==> src/rtl/fwd_hazard_ctrl.sv <==
// Forwarding-select and load-use hazard controller for a 5-stage in-order pipeline.
// Tracks EX/MEM/WB producer state and derives operand-mux selects and the stall request.
module fwd_hazard_ctrl #(
    parameter int unsigned REG_AW = 4,
    parameter int unsigned CNT_W  = 16
) (
    input  logic              clk,
    input  logic              rst,
    input  logic              en,
    input  logic              flush,
    input  logic              id_valid,
    input  logic [REG_AW-1:0] id_rs1,
    input  logic [REG_AW-1:0] id_rs2,
    input  logic              id_use1,
    input  logic              id_use2,
    input  logic [REG_AW-1:0] id_rd,
    input  logic              id_wr,
    input  logic              id_load,
    output logic [1:0]        fwd_a_sel,
    output logic [1:0]        fwd_b_sel,
    output logic              stall,
    output logic [CNT_W-1:0]  stall_cnt
);

    localparam logic [1:0] SEL_RF  = 2'b00;
    localparam logic [1:0] SEL_MEM = 2'b10;
    localparam logic [1:0] SEL_WB  = 2'b01;

    // EX stage entry
    logic              r_ex_valid;
    logic [REG_AW-1:0] r_ex_rs1;
    logic [REG_AW-1:0] r_ex_rs2;
    logic              r_ex_use1;
    logic              r_ex_use2;
    logic [REG_AW-1:0] r_ex_rd;
    logic              r_ex_wr;
    logic              r_ex_load;

    // MEM stage entry
    logic              r_mem_valid;
    logic [REG_AW-1:0] r_mem_rd;
    logic              r_mem_wr;
    logic              r_mem_load;

    // WB stage entry
    logic              r_wb_valid;
    logic [REG_AW-1:0] r_wb_rd;
    logic              r_wb_wr;

    logic [CNT_W-1:0]  r_stall_cnt;

    logic              w_mem_fwd_ok;
    logic              w_wb_fwd_ok;
    logic              w_hit_rs1;
    logic              w_hit_rs2;
    logic              w_ex_is_load_dst;
    logic              w_stall;
    logic              w_cnt_sat;

    function automatic logic [1:0] fwd_sel(
        input logic              ex_valid,
        input logic              use_src,
        input logic [REG_AW-1:0] src,
        input logic              mem_ok,
        input logic [REG_AW-1:0] mem_rd,
        input logic              wb_ok,
        input logic [REG_AW-1:0] wb_rd
    );
        logic [1:0] sel;
        sel = SEL_RF;
        if (ex_valid && use_src && (src != '0)) begin
            // Youngest producer (EX/MEM) wins over the older MEM/WB one.
            if (mem_ok && (mem_rd == src))
                sel = SEL_MEM;
            else if (wb_ok && (wb_rd == src))
                sel = SEL_WB;
        end
        return sel;
    endfunction

    // A load in MEM has no result yet on the EX/MEM path, so it never forwards from there.
    assign w_mem_fwd_ok = r_mem_valid && r_mem_wr && !r_mem_load;
    assign w_wb_fwd_ok  = r_wb_valid && r_wb_wr;

    always_comb begin
        fwd_a_sel = fwd_sel(r_ex_valid, r_ex_use1, r_ex_rs1,
                            w_mem_fwd_ok, r_mem_rd, w_wb_fwd_ok, r_wb_rd);
        fwd_b_sel = fwd_sel(r_ex_valid, r_ex_use2, r_ex_rs2,
                            w_mem_fwd_ok, r_mem_rd, w_wb_fwd_ok, r_wb_rd);
    end

    assign w_ex_is_load_dst = r_ex_valid && r_ex_load && r_ex_wr && (r_ex_rd != '0);
    assign w_hit_rs1        = id_use1 && (id_rs1 == r_ex_rd);
    assign w_hit_rs2        = id_use2 && (id_rs2 == r_ex_rd);
    assign w_stall          = id_valid && w_ex_is_load_dst && (w_hit_rs1 || w_hit_rs2) && !flush;
    assign w_cnt_sat        = (r_stall_cnt == '1);

    assign stall     = w_stall;
    assign stall_cnt = r_stall_cnt;

    always_ff @(posedge clk or posedge rst) begin
        if (rst) begin
            r_ex_valid  <= 1'b0;
            r_ex_rs1    <= '0;
            r_ex_rs2    <= '0;
            r_ex_use1   <= 1'b0;
            r_ex_use2   <= 1'b0;
            r_ex_rd     <= '0;
            r_ex_wr     <= 1'b0;
            r_ex_load   <= 1'b0;
            r_mem_valid <= 1'b0;
            r_mem_rd    <= '0;
            r_mem_wr    <= 1'b0;
            r_mem_load  <= 1'b0;
            r_wb_valid  <= 1'b0;
            r_wb_rd     <= '0;
            r_wb_wr     <= 1'b0;
            r_stall_cnt <= '0;
        end else if (en) begin
            r_wb_valid  <= r_mem_valid;
            r_wb_rd     <= r_mem_rd;
            r_wb_wr     <= r_mem_wr;

            // A flush also kills the instruction leaving EX this cycle.
            r_mem_valid <= r_ex_valid && !flush;
            r_mem_rd    <= r_ex_rd;
            r_mem_wr    <= r_ex_wr;
            r_mem_load  <= r_ex_load;

            r_ex_valid  <= id_valid && !w_stall && !flush;
            r_ex_rs1    <= id_rs1;
            r_ex_rs2    <= id_rs2;
            r_ex_use1   <= id_use1;
            r_ex_use2   <= id_use2;
            r_ex_rd     <= id_rd;
            r_ex_wr     <= id_wr;
            r_ex_load   <= id_load;

            if (w_stall && !w_cnt_sat)
                r_stall_cnt <= r_stall_cnt + 1'b1;
        end
    end

endmodule

==> config.mk <==
export PLATFORM = asap7
export DESIGN_NAME = fwd_hazard_ctrl
export DESIGN_NICKNAME = d
export VERILOG_FILES = /design/src/rtl/fwd_hazard_ctrl.sv
export SDC_FILE = /design/constraint.sdc
export NUM_CORES = 1
export LEC_CHECK = 0
export BUFFER_PORTS_ARGS = -buffer_cell BUFx4_ASAP7_75t_R
export CAP_MARGIN = 20
export CORE_MARGIN = 1
export CORE_UTILIZATION = 45
export CORNER = BC
export DETAILED_ROUTE_END_ITERATION = 8
export PLACE_DENSITY_LB_ADDON = 0.2
export SETUP_SLACK_MARGIN = 2.0
export SLEW_MARGIN = 30
export SYNTH_ARGS = -nofsm -noshare
export SYNTH_HDL_FRONTEND = slang
export SYNTH_SLANG_ARGS = --single-unit
==> constraint.sdc <==
# times in ps, capacitances in fF
create_clock -name clk -period 200 [get_ports clk]
set_input_delay 0 -clock clk [delete_from_list [all_inputs] [get_ports clk]]
set_output_delay 0 -clock clk [all_outputs]
set_load 0.5 [all_outputs]
==> results of run 1 <==
-- sequential cells by signal, indices dropped and copies added, names as in the netlist --
name         flops
r_mem_valid      1
r_ex_wr          1
r_ex_rs2         4
r_ex_load        1
r_ex_rs1         4
stall_cnt       16
r_wb_valid       1
r_mem_rd         4
r_ex_rd          4
r_mem_wr         1
r_mem_load       1
r_wb_wr          1
r_ex_valid       1
r_ex_use1        1
r_wb_rd          4
r_ex_use2        1
-- area by class of cell --
cell class                      count  share of cell area [%]
Timing Repair Buffer              142                    23.5
Clock inverter                      1                   0.163
Tap cell                           66                    3.59
Tie cell                           46                    3.75
Inverter                           24                    1.98
Sequential cell                    46                    32.5
Multi-Input combinational cell    156                    33.1
Clock buffer                        7                    1.44
-- power groups by stage --
stage / Clock [W] / Sequential, W / Combinational [W]
2_1_floorplan: 0 / 0.000333 / 0.000126
4_1_cts: 0.000215 / 0.000320 / 0.000222
6_report: 0.000212 / 0.000320 / 0.000226
3_3_place_gp: 0 / 0.000329 / 0.000180
3_5_place_dp: 0 / 0.000330 / 0.000182
5_1_grt: 0.000223 / 0.000322 / 0.000236
-- cell families after synthesis --
| kind of cell | count (synthesis) | synth area share [%] |
|---|---|---|
| AND/OR/NAND/NOR | 84 | 21.2 |
| flip-flops | 46 | 47.2 |
| XOR/XNOR | 34 | 15.1 |
| AO/OA/AOI/OAI | 38 | 11.8 |
| buffers and inverters | 31 | 4.65 |
| other | 1 | 0.118 |
-- cell usage after synthesis (6+ instances only) --
library cell / count
AND2x2: 13
AOI21x1: 12
DFFASRHQNx1: 46
INVx1: 23
NAND2x1: 19
OA21x2: 18
OR2x2: 6
OR3x1: 12
OR4x1: 19
XNOR2x1: 6
XNOR2x2: 9
XOR2x2: 17
-- layer usage --
layer / part of all wire [%] / vias to the layer above / GRT usage (%)
M7: 0 / - / 0
M3: 49 / 120 / 15.3
M1: - / 1104 / -
M2: 40 / 1508 / 17.7
M6: 0 / 0 / 0
M4: 6.6 / 26 / 2.10
M5: 3.9 / 0 / 2.63
-- per-stage QoR --
| step | cell area (um^2) | setup TNS [ps] | instances |
|---|---|---|---|
| final | 53.6 | -217 | 488 |
| after global routing | 53.6 | -336 | 488 |
| after CTS | 53.2 | -191 | 483 |
| after detailed placement | 47.2 | -51.0 | 410 |
| after global placement | 47.2 | -38.4 | 410 |
| after floorplan | 38.9 | -27.7 | 279 |
-- path summary, 6_finish.rpt --
check                            start           end  slack (ps)
min reg2reg                 r_wb_valid    r_wb_valid          40
max in group asynchronous          rst  stall_cnt[0]         169
min in group clk             id_rs2[0]   r_ex_rs2[0]           2
max                        r_mem_rd[1]  fwd_a_sel[1]         -27
min                                rst    r_wb_valid         0.1
max reg2reg                 r_ex_rd[3]  stall_cnt[1]         -13
-- repair_timing --
item	CTS	global route
setup buffers	12	3
gates cloned	1	0
endpoints found under the hold margin	76	3
hold buffers	52	3
pin swaps	35	8
endpoints found under the setup margin	21	22
resized for setup	8	0
-- tightest hold or removal path: stages --
cell   delay, ps
BUFx2         10
BUFx4         17
INVx1          5
BUFx3         38
==> flow_summary.json, run 1 <==
{
  "run_status": "finished with violations",
  "violations": "negative setup slack",
  "drc_errors": 0,
  "utilization_pct": 66.8,
  "fin_skew_ps": 4.98,
  "ys.flop_type": "DFFASRHQNx1",
  "postSynthCellCount": 234,
  "core_area_um2": 80.4,
  "relSlewSlack_pct": 64.7,
  "ys_seq_area_share_pct": 47.2,
  "power.total_w": 0.000757,
  "swShare_pct": 30.4,
  "grt_start_max_net_pins": 47,
  "worstPathArrival_ps": 227,
  "pwr-share-clk_pct": 27.9,
  "wl_per_cell_um": 1.52,
  "via_per_inst": 5.65,
  "hold_viol": 0,
  "portBuffers": 41,
  "p_int_w": 0.000527,
  "synth_seq_cells": 46,
  "dpl_worst_slack_ps": -7.76,
  "cts_tree": "done",
  "hold_slack_ps": 0.119,
  "area_growth_pct": 45.1,
  "cp_data_required_time_ps": 200,
  "powerDensity_mw_per_mm2": 14100,
  "most-common-layout-cells": "BUFx2, DFFASRHQNx1, TIEHIx1",
  "drv_cap": 0,
  "initial_utilization_pct": 46.0,
  "slowest_stage": "DFFASRHQNx1",
  "dr_wl_m3_um": 365,
  "synth.top_cells.by_area": "DFFASRHQNx1, XOR2x2, OR4x1, OA21x2, NAND2x1",
  "io_pins": 42,
  "crit_type": "reg -> out",
  "drtIter0Drc": 67,
  "grt-ovfl-total": 0,
  "p_seq_share_pct": 42.2,
  "die_h_um": 11.1,
  "ys_async_sr_fraction_pct": 100,
  "ant_nets": 0,
  "cts_buffers": 5,
  "rr_worst_depth": 6,
  "multi_input_area_um2": 17.8,
  "rsz0062_at_grt": "yes",
  "path_clk_slew_ps": 33,
  "cp-start-kind": "flop",
  "fin_nets": 442,
  "slew_viol_final": 0,
  "cp-end-kind": "output port",
  "cts.path.max_buffers": 2,
  "period_minus_slack_ps": 227,
  "power.switching_w": 0.000230,
  "worst_pin_slew_ps": 113,
  "fmax_mhz": 4410,
  "num_rows": 33,
  "grt_util_all_layers_pct": 7.70,
  "layout_commonest_cell": "BUFx2",
  "avgSynthCellArea_um2": 0.158,
  "synth.distinct_cells": 26,
  "setup_viol": 20,
  "layout-drive-gt1-share_pct": 51.4,
  "slowest_delay_ps": 58,
  "synth_top_area_cell": "DFFASRHQNx1",
  "final.fill_count": 455,
  "insertion_delay_ps": 42,
  "place_congestion": 0.566,
  "dp_hpwl_um": 508,
  "path_buf_inv": 2,
  "critPathTopFamily": "simple AND/OR/NAND/NOR gates",
  "synth_top_cell_area_share_pct": 47.2,
  "antenna_cells": 0,
  "regArea_um2": 17.4,
  "dr.pass1.iters": 3,
  "path_common_cell": "OR4x1",
  "ir_worst_vdd_uv": 4230,
  "yosysWarnings": 1,
  "grt_pass1_vias": 2664,
  "root_buffer": "BUFx2",
  "wl_um": 742,
  "cellLeakagePower_nw": 32.1,
  "cts.sinks": 46,
  "crit_fanout": 4,
  "critical_path_depth": 6,
  "grt_pass1_wl_mm": 1.22,
  "min_path_type": "in -> async",
  "crit_chain": "XOR2x2, OR4x1, OR4x1, OR4x1, INVx1, BUFx4f",
  "fp.dieW_um": 11.1,
  "syn_area_um2": 37.0,
  "htreeDepth": 2,
  "setup_slack_ps": -26.6,
  "routedLengthm2_um": 297,
  "fin_crit_sh_pct": 113,
  "combPwrFrac_pct": 29.9,
  "vias": 2758,
  "dieArea_um2": 122,
  "wl_m4_um": 49
}
Power figures use the tool's default switching activity.
==> inputs of run 2 (changes only) <==
CTS_BUF_LIST = BUFx2_ASAP7_75t_R BUFx4_ASAP7_75t_R BUFx8_ASAP7_75t_R   (was unset)
==> flow_summary.json, run 2 (synthesis results as in run 1) <==
{
  "run_status": "finished with violations",
  "violations": "negative setup slack",
  "fmax_mhz": 4410,
  "via_per_inst": 5.62,
  "path_clk_slew_ps": 33,
  "dr.pass1.iters": 3,
  "root_buffer": "BUFx2",
  "rsz0062_at_grt": "yes",
  "min_path_type": "in -> async",
  "fin_crit_sh_pct": 113,
  "io_pins": 42,
  "regArea_um2": 17.4,
  "cts.sinks": 46,
  "wl_per_cell_um": 1.51,
  "worstPathArrival_ps": 227,
  "place_congestion": 0.566,
  "area_growth_pct": 44.7,
  "hold_viol": 0,
  "utilization_pct": 66.5,
  "setup_viol": 20,
  "cts.path.max_buffers": 2,
  "die_h_um": 11.1,
  "setup_slack_ps": -26.6,
  "worst_pin_slew_ps": 113,
  "crit_type": "reg -> out",
  "most-common-layout-cells": "BUFx2, DFFASRHQNx1, TIEHIx1",
  "crit-reg2reg-launch": "r_ex_rd[3]",
  "fin_nets": 442,
  "initial_utilization_pct": 46.0,
  "slew_viol_final": 0,
  "p_seq_share_pct": 44.0,
  "insertion_delay_ps": 43,
  "dieArea_um2": 122,
  "cellLeakagePower_nw": 31.9,
  "wl_um": 739,
  "fp.dieW_um": 11.1,
  "period_minus_slack_ps": 227,
  "routedLengthm2_um": 294,
  "final.fill_count": 451,
  "cp_data_required_time_ps": 200,
  "dp_hpwl_um": 508,
  "drv_cap": 0,
  "layout-drive-gt1-share_pct": 51.4,
  "swShare_pct": 31.8,
  "rr_endpoint": "stall_cnt[1]",
  "r2r_setup_slack_ps": -12,
  "largest_reg_flops": 16,
  "layout_commonest_cell": "BUFx2",
  "grt_pass1_vias": 2669,
  "core_area_um2": 80.4,
  "grt-ovfl-total": 0,
  "wl_m4_um": 51,
  "antenna_cells": 0,
  "rr_worst_depth": 6,
  "relSlewSlack_pct": 64.6,
  "ir_worst_vdd_uv": 3680,
  "num_rows": 33,
  "dr_wl_m3_um": 363,
  "crit_fanout": 4,
  "p_int_w": 0.000495,
  "power.total_w": 0.000726,
  "grt_pass1_wl_mm": 1.22,
  "portBuffers": 41,
  "drc_errors": 0,
  "fin_skew_ps": 5.16,
  "powerDensity_mw_per_mm2": 13600,
  "power.switching_w": 0.000231,
  "htreeDepth": 2,
  "ant_nets": 0,
  "grt_start_max_net_pins": 47,
  "combPwrFrac_pct": 31.1,
  "grt_util_all_layers_pct": 7.69,
  "multi_input_area_um2": 17.8,
  "cp-end-kind": "output port",
  "cts_buffers": 5,
  "vias": 2742,
  "cts_tree": "done",
  "pwr-share-clk_pct": 24.8,
  "cp-start-kind": "flop",
  "drtIter0Drc": 74
}
## run 2: cell count changes in the layout (fill, tap and decap cells not counted), sizes merged
cell,previous run,this run
INV,25,26
BUF,149,148
## run 2: area by class of cell
| type | count | area share, % |
|---|---|---|
| clock buffer | 6 | 1.01 |
| clock inverter | 2 | 0.273 |
| inverter | 24 | 1.99 |
| multi-input combinational | 156 | 33.2 |
| sequential | 46 | 32.6 |
| tap | 66 | 3.60 |
| tie | 46 | 3.76 |
| timing repair buffer | 142 | 23.5 |
## run 2: how the worst max path moves through the flow
stage                  from             to  slack [ps]  cells after the start
6_report        r_mem_rd[1]   fwd_a_sel[1]         -27                      6
5_1_grt         r_mem_rd[1]   fwd_a_sel[1]         -34                      6
4_1_cts         r_mem_rd[1]   fwd_a_sel[1]         -26                      6
3_5_place_dp     r_ex_rd[2]  stall_cnt[10]          -8                      7
3_3_place_gp     r_ex_rd[2]  stall_cnt[10]          -6                      7
2_1_floorplan  stall_cnt[0]  stall_cnt[15]          -5                      5
## run 2: what timing repair did
item / 4_1_cts / 5_1_grt
endpoints found under the setup margin: 21 / 22
cloned: 1 / 0
endpoints found under the hold margin: 76 / 3
hold buffers: 52 / 3
pin swaps: 35 / 8
setup buffers: 12 / 3
resized for setup: 8 / 0
## run 2: power groups by stage
stage          Clock (W)  Sequential (W)  Combinational, W
3_3_place_gp           0        0.000329          0.000180
2_1_floorplan          0        0.000333          0.000126
4_1_cts         0.000182        0.000320          0.000222
6_report        0.000180        0.000320          0.000226
3_5_place_dp           0        0.000330          0.000182
5_1_grt         0.000191        0.000322          0.000236
## run 2: critical path, stage by stage, from the launching register on
cell and delay [ps]:
DFFASRHQNx1 59, XOR2x2 24, OR4x1 27, OR4x1 27
OR4x1 27, INVx1 8, BUFx4f 12
## run 2: metrics by stage
step	instances	hold WS (ps)	setup WS [ps]	instance area, um^2	TNS (ps)
2_1_floorplan	279	4.43	-4.76	38.9	-27.7
3_3_place_gp	410	21.6	-6.31	47.2	-38.4
3_5_place_dp	410	21.7	-7.76	47.2	-51.0
4_1_cts	483	0.0339	-25.8	53.1	-191
5_1_grt	488	0.465	-34.3	53.5	-336
6_report	488	0.303	-26.6	53.5	-208
## run 2: routing by layer
metal	GRT usage (%)	vias up	share of wire (%)
M1	-	1105	-
M7	0	-	0
M6	0	0	0
M4	2.10	26	6.9
M2	17.7	1487	40
M3	15.3	124	49
M5	2.63	0	3.9
==> inputs of run 3 (changes only) <==
TNS_END_PERCENT = 20   (was unset)
==> flow_summary.json, run 3 (synthesis results as in run 1) <==
{
  "run_status": "finished with violations",
  "violations": "negative setup slack",
  "r2r_setup_slack_ps": -15,
  "num_rows": 33,
  "cp-start-kind": "flop",
  "io_pins": 42,
  "cellLeakagePower_nw": 31.5,
  "cts.path.max_buffers": 2,
  "dieArea_um2": 122,
  "cts.sinks": 46,
  "m3_usage_pct": 15.1,
  "cp_data_required_time_ps": 200,
  "root_buffer": "BUFx2",
  "vias": 2783,
  "hold_slack_ps": 0.300,
  "core_area_um2": 80.4,
  "place_congestion": 0.547,
  "grt_pass1_vias": 2621,
  "setup_viol": 19,
  "grt-ovfl-total": 0,
  "grt_start_max_net_pins": 47,
  "initial_utilization_pct": 46.0,
  "cts_buffers": 5,
  "antenna_cells": 0,
  "drc_errors": 0,
  "powerDensity_mw_per_mm2": 13200,
  "insertion_delay_ps": 40,
  "grt_busiest_layer": "M2",
  "hold_viol": 0,
  "die_h_um": 11.1,
  "fp.dieW_um": 11.1,
  "layout-drive-gt1-share_pct": 50.8,
  "portBuffers": 41,
  "slew_viol_final": 0,
  "fmax_mhz": 4410,
  "area_growth_pct": 43.2,
  "relSlewSlack_pct": 63.8,
  "path_clk_slew_ps": 29,
  "htreeDepth": 2,
  "power.total_w": 0.000698,
  "ant_nets": 0,
  "crit_type": "reg -> out",
  "grt_pass1_wl_mm": 1.22,
  "grtUsagem2_pct": 17.6,
  "dr.pass1.iters": 3,
  "layout_commonest_cell": "BUFx2",
  "dp_hpwl_um": 526,
  "grtUsagem4_pct": 2.23,
  "wl_um": 733,
  "largest_reg_flops": 16,
  "cp-end-kind": "output port",
  "fin_crit_sh_pct": 113,
  "worst_pin_slew_ps": 116,
  "fin_skew_ps": 4.14,
  "fin_nets": 436,
  "rsz0062_at_grt": "yes",
  "crit_fanout": 4,
  "most-common-layout-cells": "BUFx2, BUFx3, DFFASRHQNx1, TIEHIx1, BUFx4",
  "drtIter0Drc": 67,
  "cts_tree": "done",
  "drv_cap": 0,
  "min_path_type": "in -> reg",
  "wl_per_cell_um": 1.52,
  "via_per_inst": 5.79,
  "worstPathArrival_ps": 227,
  "grt_util_all_layers_pct": 7.68,
  "period_minus_slack_ps": 227,
  "ir_worst_vdd_uv": 3830,
  "setup_slack_ps": -26.7
}
[run 3: repair_timing]
action                                  4_1_cts  5_1_grt
endpoints found under the setup margin       21       21
setup buffers                                14        2
hold buffers                                 44        1
gates resized for setup                       6        3
pin swaps                                    27        8
hold endpoints to repair                     76        1
[run 3: final timing paths]
kind / startpoint / to / depth (start not counted)
worst max-delay path: r_mem_rd[2] / fwd_a_sel[1] / 6
worst min-delay path: en / r_wb_rd[2] / 4
worst max register to register: r_ex_rd[2] / stall_cnt[1] / 8
worst min register to register: r_wb_valid / r_wb_valid / 1
max in group asynchronous: rst / r_mem_rd[2] / 4
min in group asynchronous: rst / stall_cnt[7] / 4
[run 3: cell type report]
class | instances | area, um^2
fillers | 415 | 27.4
multi-input cells | 156 | 17.8
flip-flops and latches | 46 | 17.4
repair buffers | 136 | 12.2
tie cells | 46 | 2.01
well taps | 66 | 1.92
inverters | 24 | 1.06
clock buffers | 7 | 0.510
[run 3: worst max-delay path, cell delays in order, from the launching register on]
cell	delay, ps
DFFASRHQNx1	58
XOR2x2	25
OR4x1	28
OR4x1	28
OR4x1	26
INVx1	8
BUFx4f	12
[run 3: layer usage]
layer | wire (um) | share of wire (%)
M2 | 291 | 40
M3 | 365 | 50
M4 | 45 | 6.1
M5 | 31 | 4.2
M6 | 0 | 0
M7 | 0 | 0
[run 3: through the flow]
stage / worst slack (ps) / utilization (%) / std cells / cell area [um^2] / TNS, ps
after global routing: -32.7 / 65.9 / 481 / 52.9 / -324
after global placement: -4.10 / 59.2 / 413 / 47.5 / -7.96
after detailed placement: -6.28 / 59.2 / 413 / 47.5 / -23.1
final: -26.7 / 65.9 / 481 / 52.9 / -220
after CTS: -25.3 / 65.5 / 478 / 52.6 / -186
after floorplan: -4.83 / - / 279 / 38.9 / -36.5
[run 3: report_power, final]
group / internal [W] / switching [W]
Sequential: 0.000293 / 0.0000259
Combinational: 0.000139 / 0.0000873
Clock: 0.0000468 / 0.000106
